**config.mk**
```make
export PLATFORM = ihp-sg13g2
export DESIGN_NAME = cordic_vectoring_flat
export DESIGN_NICKNAME = d
export VERILOG_FILES = /design/src/rtl/cordic_vectoring_if.sv /design/src/rtl/cordic_vectoring.sv /design/src/flat_wrapper.sv
export SDC_FILE = /design/constraint.sdc
export NUM_CORES = 1
export LEC_CHECK = 0
export BUFFER_PORTS_ARGS = -buffer_cell sg13g2_buf_2
export CORE_MARGIN = 24
export CORE_UTILIZATION = 25
export CTS_BUF_LIST = sg13g2_buf_8 sg13g2_buf_16
export DETAILED_ROUTE_END_ITERATION = 10
export PLACE_DENSITY = 0.45
export REMOVE_ABC_BUFFERS = 1
export SYNTH_ARGS = -nofsm -noshare
export SYNTH_HDL_FRONTEND = slang
export SYNTH_SLANG_ARGS = --single-unit
```
**constraint.sdc**
```tcl
create_clock -name clock -period 3.4 [get_ports clock]
set_input_delay 0.34 -clock clock [delete_from_list [all_inputs] [get_ports clock]]
set_output_delay 0.34 -clock clock [all_outputs]
set_load 0.005 [all_outputs]
```
**src/rtl/cordic_vectoring_if.sv**
```systemverilog
// Request/result bundle for the vectoring CORDIC: operands and start in,
// magnitude/phase with done/busy status out.
interface cordic_vectoring_if #(
    parameter int WIDTH       = 16,
    parameter int ANGLE_WIDTH = 32
);
    logic                          start;
    logic signed [WIDTH-1:0]       x_in;
    logic signed [WIDTH-1:0]       y_in;
    logic        [WIDTH-1:0]       magnitude;
    logic signed [ANGLE_WIDTH-1:0] phase;
    logic                          done;
    logic                          busy;

    modport master (output start, x_in, y_in, input magnitude, phase, done, busy);
    modport slave  (input start, x_in, y_in, output magnitude, phase, done, busy);
endinterface

```
**src/rtl/cordic_vectoring.sv**
```systemverilog
// Iterative vectoring-mode CORDIC: one micro-rotation per cycle, returns the
// gain-compensated magnitude and atan2(y, x) in the rotation block's angle format.
module cordic_vectoring #(
    parameter int WIDTH       = 16,
    parameter int ITERATIONS  = 15,
    parameter int ANGLE_WIDTH = 32
) (
    input logic               clock,
    input logic               reset_n,
    cordic_vectoring_if.slave bus
);
    localparam int FRAC_BITS = ANGLE_WIDTH - 3;
    localparam int XW        = WIDTH + 2;
    localparam int PW        = 2 * WIDTH + 2;
    localparam logic [4:0] LAST = 5'(ITERATIONS - 1);

    typedef logic signed [ANGLE_WIDTH-1:0] angle_t;
    typedef logic signed [XW-1:0]          coord_t;
    typedef enum logic [1:0] {IDLE, PREROTATE, ITERATE, SCALE} state_t;

    localparam longint PI_ROUND   = longint'(3.14159265358979323846 * (2.0 ** FRAC_BITS));
    localparam angle_t PI         = angle_t'(PI_ROUND);
    localparam longint GAIN_ROUND = longint'(0.6072529350 * (2.0 ** (WIDTH - 1)));
    localparam logic signed [PW-1:0] GAIN = PW'(GAIN_ROUND);

    // Arctangent table is sized to the full 5-bit counter range so the
    // counter indexes it directly; entries past ITERATIONS are never reached.
    angle_t atan_lut [32];
    for (genvar g = 0; g < 32; g++) begin : g_atan
        localparam longint ENTRY = longint'($atan(2.0 ** (-g)) * (2.0 ** FRAC_BITS));
        assign atan_lut[g] = angle_t'(ENTRY);
    end

    state_t            state, state_next;
    coord_t            x_r, y_r;
    angle_t            z_r;
    logic [4:0]        count;
    logic              zero;
    logic signed [PW-1:0] x_ext, product, scaled;
    logic [WIDTH-1:0]  mag_sat;

    // NOTE: state and every other flop are written with <= so all registers
    // update together from pre-edge values, which the micro-rotation relies on.
    always_ff @(posedge clock) begin
        if (!reset_n) state <= IDLE;
        else          state <= state_next;
    end

    // NOTE: defaults first, so every path assigns every output and no latch is inferred.
    always_comb begin
        state_next = state;
        case (state)
            IDLE:      if (bus.start) state_next = PREROTATE;
            PREROTATE: state_next = ITERATE;
            ITERATE:   if (count == LAST) state_next = SCALE;
            SCALE:     state_next = IDLE;
            default:   state_next = IDLE;
        endcase
    end

    // NOTE: the x/y/z datapath has no reset; it is always loaded before use,
    // and control (state, counter, outputs) alone decides what is visible.
    always_ff @(posedge clock) begin
        case (state)
            IDLE: begin
                if (bus.start) begin
                    x_r <= XW'(bus.x_in);
                    y_r <= XW'(bus.y_in);
                end
            end
            PREROTATE: begin
                // Fold the left half-plane onto the right; the ±π choice keeps
                // the negative real axis at +π.
                if (x_r[XW-1]) begin
                    x_r <= -x_r;
                    y_r <= -y_r;
                    z_r <= y_r[XW-1] ? -PI : PI;
                end else begin
                    z_r <= '0;
                end
            end
            ITERATE: begin
                if (y_r[XW-1]) begin
                    x_r <= x_r - (y_r >>> count);
                    y_r <= y_r + (x_r >>> count);
                    z_r <= z_r - atan_lut[count];
                end else begin
                    x_r <= x_r + (y_r >>> count);
                    y_r <= y_r - (x_r >>> count);
                    z_r <= z_r + atan_lut[count];
                end
            end
            default: ;
        endcase
    end

    assign x_ext   = PW'(x_r);
    assign product = x_ext * GAIN;
    assign scaled  = product >>> (WIDTH - 1);

    always_comb begin
        mag_sat = scaled[WIDTH-1:0];
        if (scaled[PW-1])               mag_sat = '0;
        else if (|scaled[PW-2:WIDTH])   mag_sat = '1;
    end

    always_ff @(posedge clock) begin
        if (!reset_n) begin
            count         <= '0;
            zero          <= 1'b0;
            bus.magnitude <= '0;
            bus.phase     <= '0;
            bus.done      <= 1'b0;
            bus.busy      <= 1'b0;
        end else begin
            bus.done <= 1'b0;
            bus.busy <= (state == PREROTATE) || (state == ITERATE);
            case (state)
                PREROTATE: begin
                    count <= '0;
                    zero  <= (x_r == '0) && (y_r == '0);
                end
                ITERATE: count <= count + 5'd1;
                SCALE: begin
                    // atan2(0, 0) has no meaning; report an exact zero vector.
                    bus.magnitude <= zero ? '0 : mag_sat;
                    bus.phase     <= zero ? '0 : z_r;
                    bus.done      <= 1'b1;
                end
                default: ;
            endcase
        end
    end
endmodule

```
**src/flat_wrapper.sv**
```systemverilog
// flat-port wrapper written by rule: the top's interface ports become plain ports
module cordic_vectoring_flat 
#(
    parameter int WIDTH       = 16,
    parameter int ITERATIONS  = 15,
    parameter int ANGLE_WIDTH = 32
)
  (clock, reset_n, bus_start, bus_x_in, bus_y_in, bus_magnitude, bus_phase, bus_done, bus_busy);
  cordic_vectoring_if #(.WIDTH(WIDTH), .ANGLE_WIDTH(ANGLE_WIDTH)) bus_i ();
  input logic clock;
  input logic reset_n;
  input wire logic [$bits(bus_i.start)-1:0] bus_start;
  input wire logic [$bits(bus_i.x_in)-1:0] bus_x_in;
  input wire logic [$bits(bus_i.y_in)-1:0] bus_y_in;
  output wire logic [$bits(bus_i.magnitude)-1:0] bus_magnitude;
  output wire logic [$bits(bus_i.phase)-1:0] bus_phase;
  output wire logic [$bits(bus_i.done)-1:0] bus_done;
  output wire logic [$bits(bus_i.busy)-1:0] bus_busy;
  assign bus_i.start = bus_start;
  assign bus_i.x_in = bus_x_in;
  assign bus_i.y_in = bus_y_in;
  assign bus_magnitude = bus_i.magnitude;
  assign bus_phase = bus_i.phase;
  assign bus_done = bus_i.done;
  assign bus_busy = bus_i.busy;
  cordic_vectoring #(.WIDTH(WIDTH), .ITERATIONS(ITERATIONS), .ANGLE_WIDTH(ANGLE_WIDTH)) u_core (.clock(clock), .reset_n(reset_n), .bus(bus_i));
endmodule
```
==> run summary, run 1 <==
Status - finished, violations left
Failing checks - fanout limit, setup timing
Clock buffer count from CTS - 49
ANT cells - 0
Setup Viol. Count Final - 32
HP Start - reset_n
Sequential cell area - 6210 um^2
RSZ-0062 raised after global routing - yes
Clock H-tree levels - 5
Total number of yosys warnings - 1
CP max stage delay - 0.26 ns
Final WS setup - -0.378 ns
Yosys top cell area share - 0.149
TritonRoute pass-1 iters - 7
Final core utilization - 0.337
Placed wire-length estimate - 105000 um
Synth area leaders - dfrbpq_1 15%, xnor2_1 10%, o21ai_1 8.4%
Maxcap violations - 0
Drt drc - 0
# rows - 107
CTS tree - done
Synthesized flop and latch total - 126
Period minus WS final - 3.78 ns
Fmax - 265 MHz
Crit path arrival time - 3.94 ns
Worst-skew pair later-pin latency - 0.32 ns
Initial core utilization - 0.252
CTS Root Buffer Type - buf_16
Clk pin slew, worst setup/hold paths - 0.02 ns
Crit start category - register
Crit Path Category - register to register
Worst clock skew - 0.0251 ns
GPL Wtd Cong - 0.519
Fin. Hold Viols - 0
Netlist cell types - 41
Initial antenna violation count - 1
Reg2reg start - u_core.count[2]$_SDFFE_PN0P_
Crit path from - u_core.count[2]$_SDFFE_PN0P_
Filler cells - 11300
Max-fanout violation count - 1
Wire per inst - 26.2 um
Clock Tree Buf Depth - 3
TAP cells - 0
Synthesized area - 41500 um^2
Yosys top cell by area - dfrbpq_1
Top cell by count, worst path - buf_1
CP max stage cell - or4_1
Multi-input logic area - 30500 um^2
Rel. slew slack - 0.727
Cts hold-fix bufs - 0
Die Height - 455 um
Worst-margin pin slew - 0.684 ns
Cells after Synth - 3508
Detail Route Antenna Nets - 0
Area Growth Syn to Fin - 33.9%
Crit-path leading delay family - compound AO/OA/AOI/OAI gates
Share of post-route cells with drive strength above 1 - 0.134
Type of the most critical hold path - input port to register
Die area - 207000 um^2
Worst Path Buf+Inv - 8
Pin count of the biggest net entering global routing - 17
I/O Buffers - 84
Mapped Avg Cell Area - 11.8 um^2
Io pins - 85
Vias in the first global route - 28200
Chip Width - 455 um
Final wirelength - 129000 um
Pins Over Slew Limit - 0
Total gr overflow - 0
Clk sinks - 126
Vias - 28600
Worst endpoint required time - 3.56 ns
Ratio of final minimum period to clock period - 1.11
# nets final - 4961
Core area - 165000 um^2
Avg Vias per Cell - 5.81
First-pass GRT wire length - 195000 um
Crit. End Element - register
Hold Slack - 0.233 ns
Tot GR Track Use - 0.0792
Crit path max fanout - 6
Iter 0 DRT Violations - 1498
Post-synthesis sequential area ratio - 0.149
-- layer usage --
metal   up-vias  track usage  routed length [um]
Metal4       20      0.00156                4570
Metal1    14900            -                   -
Metal3      705        0.132               58600
Metal5        -            0                 131
Metal2    13000        0.188               66000
-- cell families (layout without fill, tap and decap cells) --
logic type      Yosys count  in the layout  synth area share
buf+inv                 576           1869             0.128
simple gates           1322           1322             0.276
xor+xnor                358            358             0.125
compound gates         1004           1004             0.249
flops                   126            126             0.149
other cells               1            126          0.000175
mux                     121            121            0.0718
-- cells in the final DEF, fill, tap and decap left out, types with 102 or more instances in the layout --
| cell type | n |
|---|---|
| buf_1 | 1264 |
| o21ai_1 | 382 |
| nor2_1 | 323 |
| buf_2 | 308 |
| xnor2_1 | 286 |
| nand2_1 | 284 |
| a21oi_1 | 260 |
| tiehi | 126 |
| a221oi_1 | 120 |
| inv_1 | 111 |
| dfrbpq_1 | 107 |
| nor3_1 | 102 |
-- through the flow --
| stage | setup slack [ns] | area (um^2) | TNS (ns) | instances |
|---|---|---|---|---|
| floorplan | -1.49 | 37700 | -48.05 | 3175 |
| global placement | -0.421 | 49400 | -7.99 | 4574 |
| detailed placement | -0.465 | 49400 | -10.37 | 4576 |
| CTS | -0.271 | 54700 | -4.28 | 4905 |
| global route | -0.685 | 55500 | -17.48 | 4926 |
| finish | -0.378 | 55500 | -6.68 | 4926 |
-- flip-flops by register name, summed over array words and instances, names as in the netlist --
| register | flops |
|---|---|
| u_core.z_r | 32 |
| u_core.count | 5 |
| u_core.x_r | 18 |
| u_core.bus.phase | 32 |
| u_core.state | 2 |
| u_core.y_r | 18 |
| u_core.bus.busy | 1 |
| u_core.zero | 1 |
| u_core.bus.magnitude | 16 |
| u_core.bus.done | 1 |
-- synthesized netlist by cell type (all sizes together) --
library cell  count
buf             458
o21ai           382
nor2            338
nand2           309
a21oi           305
xnor2           286
dfrbpq          126
a221oi          120
inv             118
nor3            116
nand2b          103
a22oi            99
a21o             98
and2             92
nand3            89
mux2             82
xor2             72
or2              61
nor2b            59
mux4             39
nand4            37
nand3b           29
nor4             24
and3             23
or3              20
and4             13
or4               9
tiehi             1
-- final cells by class --
cell class              instances  area share
clock inverters                 2    0.000196
clock buffers                  49      0.0400
inverters                     118      0.0119
repair buffers               1700       0.270
multi-input cells            2805       0.549
flip-flops and latches        126       0.112
tie cells                     126      0.0165
-- repair_timing --
item / 4_1_cts / 5_1_grt
resized for setup: 174 / 123
cloned: 0 / 0
setup buffers: 287 / 91
endpoints found under the setup margin: 32 / 47
pin swaps: 194 / 181
-- worst paths after layout --
path / depth (start not counted) / end / slack, ns
max: 31 / u_core.x_r[16]$_DFFE_PP_ / -0.38
min: 2 / u_core.state[0]$_SDFFE_PN0P_ / 0.23
max reg2reg: 31 / u_core.x_r[16]$_DFFE_PP_ / -0.38
min reg2reg: 2 / u_core.bus.phase[17]$_SDFFE_PN0P_ / 0.29
Power of run 1 is not shown: default switching activity piles up to over one toggle a cycle in this logic, so the estimate is an artifact.
==> run 2, diff against run 1 <==
--- a/config.mk
+++ b/config.mk
@@ -7,10 +7,10 @@
 export LEC_CHECK = 0
 export BUFFER_PORTS_ARGS = -buffer_cell sg13g2_buf_2
 export CORE_MARGIN = 24
-export CORE_UTILIZATION = 25
+export CORE_UTILIZATION = 60
 export CTS_BUF_LIST = sg13g2_buf_8 sg13g2_buf_16
 export DETAILED_ROUTE_END_ITERATION = 10
-export PLACE_DENSITY = 0.45
+export PLACE_DENSITY = 0.86
 export REMOVE_ABC_BUFFERS = 1
 export SYNTH_ARGS = -nofsm -noshare
 export SYNTH_HDL_FRONTEND = slang
==> run 2 against run 1 <==
  * The run ends with DRC, fanout limit, setup timing unresolved
  * Die area fell by 53%
  * Worst setup slack got worse by 0.36 ns
  * Global-route usage rose by 12 points
  * Critical path depth fell by 3
  * Clock-buffer cell count did not move
  * Utilization rose by 44 points
  * Worst hold slack got worse by 0.080 ns
  * Critical path type unchanged
  * Critical endpoint is now u_core.bus.magnitude[11]$_SDFFE_PN0P_
==> run summary, run 2 (synthesis results as in run 1) <==
Commonest non-fill, non-tap cells in the layout - 1052 x buf_1, 382 x o21ai_1, 321 x nor2_1
Placed wire-length estimate - 94500 um (-10%)
Initial core utilization - 0.615 (+0.363)
Core area - 67500 um^2 (-59%)
Avg Vias per Cell - 8.11 (+40%)
Total gr overflow - 0 (unchanged)
Worst-skew pair later-pin latency - 0.43 ns (+0.11 ns)
Die Height - 311 um (-32%)
Wire per inst - 37.9 um (+44%)
ANT cells - 0 (unchanged)
CTS tree - done
Clk pin slew, worst setup/hold paths - 0.04 ns (+0.02 ns)
Io pins - 85 (unchanged)
Crit path from - u_core.x_r[4]$_DFFE_PP_
Largest registers - u_core.bus.phase x32, u_core.z_r x32
Share of post-route cells with drive strength above 1 - 0.132 (-0.00205)
Crit-path leading delay family - compound AO/OA/AOI/OAI gates
Clock Tree Buf Depth - 3 (unchanged)
Crit path max fanout - 8 (+2)
Initial antenna violation count - 0 (-1)
Clk sinks - 126 (unchanged)
Type of the most critical hold path - input port to register
# nets final - 4704 (-5.2%)
R2R depth - 28 (-9.7%)
Detail Route Antenna Nets - 0 (unchanged)
Die area - 96700 um^2 (-53%)
Maxcap violations - 0 (unchanged)
Fmax - 242 MHz (-8.7%)
Worst clock skew - 0.0519 ns (+0.0268 ns)
CP max stage cell - dfrbpq_2
# rows - 68 (-36%)
Worst Setup EP - u_core.bus.magnitude[11]$_SDFFE_PN0P_
Rel. slew slack - 0.669 (-0.0580)
Final WS setup - -0.737 ns (-0.359 ns)
Worst Path Buf+Inv - 6 (-2)
CTS Root Buffer Type - buf_8
Cts hold-fix bufs - 0 (unchanged)
Tot GR Track Use - 0.194 (+0.115)
Pre-CTS WS - -0.347 ns (+0.119 ns)
Ratio of final minimum period to clock period - 1.22 (+0.106)
Worst endpoint required time - 3.70 ns (+0.14 ns)
Most common cell after layout, fill and taps aside - buf_1
I/O Buffers - 84 (unchanged)
Critical path depth - 28 (-9.7%)
Fin. Hold Viols - 0 (unchanged)
First-pass GRT wire length - 222000 um (+14%)
Clock buffer count from CTS - 49 (unchanged)
Pins Over Slew Limit - 0 (unchanged)
Reg2reg start - u_core.x_r[4]$_DFFE_PP_
GPL Wtd Cong - 0.587 (+13%)
Max-fanout violation count - 1 (unchanged)
Clock H-tree levels - 5 (unchanged)
TAP cells - 0 (unchanged)
Iter 0 DRT Violations - 7407 (+390%)
Chip Width - 311 um (-32%)
Vias - 37900 (+32%)
CP max stage delay - 0.25 ns (about the same)
Reg-to-reg endpoint - u_core.bus.magnitude[11]$_SDFFE_PN0P_
Drt drc - 22 (+22)
Crit. End Element - register
Setup Viol. Count Final - 42 (+31%)
Pin count of the biggest net entering global routing - 17 (unchanged)
Vias in the first global route - 30700 (+8.8%)
Crit path arrival time - 4.44 ns (+0.50 ns)
RSZ-0062 raised after global routing - yes
Crit Path Category - register to register
Crit start category - register
Final wirelength - 177000 um (+37%)
Top cell by count, worst path - o21ai_1
Area Growth Syn to Fin - 26.9%
Status - finished, violations left
Worst R2R Setup Slack - -0.74 ns (-0.36 ns)
Failing checks - DRC, fanout limit, setup timing
Worst-margin pin slew - 0.830 ns (+0.145 ns)
TritonRoute pass-1 iters - 11 (+4)
Period minus WS final - 4.14 ns (+0.359 ns)
[run 2: layout make-up]
class                   count  area, um^2
clock buffers              49        1500
flip-flops and latches    126        6210
tie cells                 126         914
clock inverters             2        10.9
fillers                  2395       14800
multi-input cells        2805       30500
repair buffers           1443       12800
inverters                 118         675
[run 2: through the flow]
step / hold WS (ns) / util / std cells / area, um^2 / TNS, ns
3_5_place_dp: 0.289 / 0.709 / 4390 / 47800 / -6.32
6_report: 0.153 / 0.780 / 4669 / 52600 / -20.06
5_1_grt: 0.136 / 0.780 / 4669 / 52600 / -23.29
3_3_place_gp: 0.283 / 0.709 / 4390 / 47800 / -2.65
4_1_cts: 0.167 / 0.759 / 4573 / 51200 / -1.23
2_1_floorplan: 0.281 / - / 3175 / 37700 / -48.05
[run 2: worst register-to-register path: cells and delay by family, from the launching register on]
kind,cells,stage delay (ns)
AND/OR/NAND/NOR,5,0.74
XOR/XNOR,6,0.96
AO/OA/AOI/OAI,10,1.14
flip-flops,1,0.25
buffers and inverters,6,0.75
multiplexers,1,0.22
[run 2: worst min-delay path by stage]
stage	from	depth (start not counted)	to
CTS	reset_n	2	u_core.count[1]$_SDFFE_PN0P_
global route	reset_n	2	u_core.count[1]$_SDFFE_PN0P_
finish	reset_n	2	u_core.count[1]$_SDFFE_PN0P_
detailed placement	u_core.bus.magnitude[10]$_SDFFE_PN0P_	2	u_core.bus.magnitude[10]$_SDFFE_PN0P_
floorplan	u_core.bus.magnitude[10]$_SDFFE_PN0P_	2	u_core.bus.magnitude[10]$_SDFFE_PN0P_
global placement	u_core.bus.phase[14]$_SDFFE_PN0P_	2	u_core.bus.phase[14]$_SDFFE_PN0P_
[run 2: per-layer routing]
layer,wire (um),track usage
Metal3,59000,0.260
Metal4,50900,0.110
Metal2,59200,0.430
Metal5,7770,0.00643
[run 2: what timing repair did]
| item | in CTS | in global routing |
|---|---|---|
| pin swaps | 171 | 210 |
| setup buffers | 138 | 118 |
| setup endpoints to repair | 34 | 42 |
| resized for setup | 158 | 155 |
Power of run 2 is left out for the same reason.
==> run 3, diff against run 2 <==
--- a/config.mk
+++ b/config.mk
@@ -7,10 +7,10 @@
 export LEC_CHECK = 0
 export BUFFER_PORTS_ARGS = -buffer_cell sg13g2_buf_2
 export CORE_MARGIN = 24
-export CORE_UTILIZATION = 60
+export CORE_UTILIZATION = 70
 export CTS_BUF_LIST = sg13g2_buf_8 sg13g2_buf_16
 export DETAILED_ROUTE_END_ITERATION = 10
-export PLACE_DENSITY = 0.86
+export PLACE_DENSITY = 0.94
 export REMOVE_ABC_BUFFERS = 1
 export SYNTH_ARGS = -nofsm -noshare
 export SYNTH_HDL_FRONTEND = slang
==> constraint.sdc (replaced) <==
create_clock -name clock -period 4.89 [get_ports clock]
set_input_delay 0.489 -clock clock [delete_from_list [all_inputs] [get_ports clock]]
set_output_delay 0.489 -clock clock [all_outputs]
set_load 0.005 [all_outputs]
==> run 3 against run 2 <==
  * The flow finishes with violations (fanout limit)
  * Worst setup slack better by 1.0 ns
  * Critical endpoint is now u_core.x_r[16]$_DFFE_PP_
  * Critical path type unchanged
  * Final cell count is 22% lower
  * Sequential cell count stayed put
  * Sequential share of layout area grew 2.8 points
==> run summary, run 3 (synthesis results as in run 1) <==
# nets final - 3660 (-22%)
TAP cells - 0 (unchanged)
Metal4 WL - 15200 um (-70%)
Crit. End Element - register
Initial core utilization - 0.716 (+0.101)
Fmax - 216 MHz (-11%)
CTS Root Buffer Type - buf_8
Commonest non-fill, non-tap cells in the layout - 382 x o21ai_1, 335 x nor2_1, 307 x nand2_1, 307 x buf_1, 296 x a21oi_1
Final wirelength - 103000 um (-42%)
Crit path arrival time - 4.86 ns (+0.42 ns)
Setup Viol. Count Final - 0 (-100%)
Ratio of final minimum period to clock period - 0.946 (-0.270)
Tot GR Track Use - 0.154 (-0.0402)
Max-fanout violation count - 1 (unchanged)
TritonRoute pass-1 iters - 5 (-6)
Vias in the first global route - 24300 (-21%)
Drt drc - 0 (-100%)
Cts hold-fix bufs - 0 (unchanged)
Vias - 27100 (-28%)
Area Growth Syn to Fin - 1.99%
HP Start - u_core.bus.phase[14]$_SDFFE_PN0P_
Clk sinks - 126 (unchanged)
Worst-margin pin slew - 0.616 ns (-0.214 ns)
Avg Vias per Cell - 7.47 (-7.9%)
Placed wire-length estimate - 82100 um (-13%)
Reg2reg start - u_core.count[2]$_SDFFE_PN0P_
Initial antenna violation count - 0 (unchanged)
Clock Tree Buf Depth - 3 (unchanged)
Most common cell after layout, fill and taps aside - o21ai_1
Maxcap violations - 0 (unchanged)
Hold Slack - 0.288 ns (+0.135 ns)
Chip Width - 291 um (-6.3%)
Pin count of the biggest net entering global routing - 17 (unchanged)
Core area - 58000 um^2 (-14%)
GPL Wtd Cong - 0.642 (+9.4%)
Rel. slew slack - 0.754 (+0.0854)
First-pass GRT wire length - 161000 um (-27%)
I/O Buffers - 84 (unchanged)
Period minus WS final - 4.63 ns (+0.491 ns)
# rows - 63 (-7.4%)
Status - finished, violations left
Total gr overflow - 0 (unchanged)
Worst-skew pair later-pin latency - 0.38 ns (-0.05 ns)
Fin. Hold Viols - 0 (unchanged)
Clk pin slew, worst setup/hold paths - 0.03 ns (about the same)
Clock H-tree levels - 5 (unchanged)
Io pins - 85 (unchanged)
Type of the most critical hold path - register to register
Die Height - 291 um (-6.3%)
Iter 0 DRT Violations - 2902 (-61%)
Pins Over Slew Limit - 0 (unchanged)
Filler cells - 2724 (+14%)
Worst clock skew - 0.0111 ns (-0.0408 ns)
Failing checks - fanout limit
Largest registers - u_core.bus.phase x32, u_core.z_r x32
ANT cells - 0 (unchanged)
Die area - 84900 um^2 (-12%)
Wire per inst - 28.5 um (-25%)
Detail Route Metal3 WL - 42100 um (-29%)
Share of post-route cells with drive strength above 1 - 0.0505 (-0.0815)
Clock buffer count from CTS - 49 (unchanged)
Detail Route Antenna Nets - 0 (unchanged)
Crit path max fanout - 8 (unchanged)
Worst endpoint required time - 5.13 ns (+1.43 ns)
CTS tree - done
Crit start category - register
Crit path from - u_core.count[2]$_SDFFE_PN0P_
Crit Path Category - register to register
WL Metal2 - 44800 um (-24%)
-- run 3: routing by layer --
layer   up-vias  share of wire  track usage
Metal1    12300              -            -
Metal2    12100           0.43        0.377
Metal3     2531           0.41        0.226
Metal4      156           0.15       0.0304
Metal5        -          0.011      0.00219
-- run 3: worst paths after layout --
| kind | to | slack [ns] | cells past startpoint |
|---|---|---|---|
| worst max-delay path | u_core.x_r[16]$_DFFE_PP_ | 0.26 | 25 |
| worst min-delay path | u_core.bus.phase[14]$_SDFFE_PN0P_ | 0.29 | 2 |
| worst max register to register | u_core.x_r[16]$_DFFE_PP_ | 0.26 | 25 |
| worst min register to register | u_core.bus.phase[14]$_SDFFE_PN0P_ | 0.29 | 2 |
-- run 3: worst max-delay path, stage by stage, from the launching register on --
cell	delay [ns]
dfrbpq_1	0.30
buf_1	0.24
buf_1	0.23
mux2_1	0.23
mux4_1	0.22
nand2b_1	0.15
a21o_1	0.18
a221oi_1	0.31
and2_1	0.20
buf_1	0.16
a221oi_1	0.21
o21ai_1	0.18
nor3_1	0.08
nor4_2	0.21
nand2_1	0.12
a221oi_1	0.28
o21ai_1	0.10
nand2_1	0.11
a22oi_1	0.11
or4_1	0.26
a21oi_1	0.11
nor2_1	0.08
xor2_1	0.12
nor3_1	0.12
a221oi_1	0.07
o21ai_1	0.11
-- run 3: layout make-up --
type,instances,area (um^2),area share
clock buffer,49,1500,0.0356
clock inverter,2,10.9,0.000257
inverter,118,657,0.0155
multi-input combinational,2805,30000,0.709
sequential,126,6170,0.146
tie,126,914,0.0216
timing repair buffer,399,3060,0.0724
-- run 3: what timing repair did --
item,CTS,global route
hold endpoints to repair,0,0
gates resized for setup,0,2
setup endpoints to repair,0,5
setup buffers,0,5
-- run 3: per-stage QoR --
stage	cell area, um^2	setup slack, ns	util	instances	setup TNS (ns)
after CTS	42300	0.388	0.729	3620	0
after floorplan	37700	0.000131	-	3175	0
final	42300	0.262	0.730	3625	0
after detailed placement	40700	0.456	0.703	3569	0
after global placement	40700	0.762	0.703	3569	0
after global routing	42300	-0.0189	0.730	3625	-0.0189
Power of run 3 is left out for the same reason.
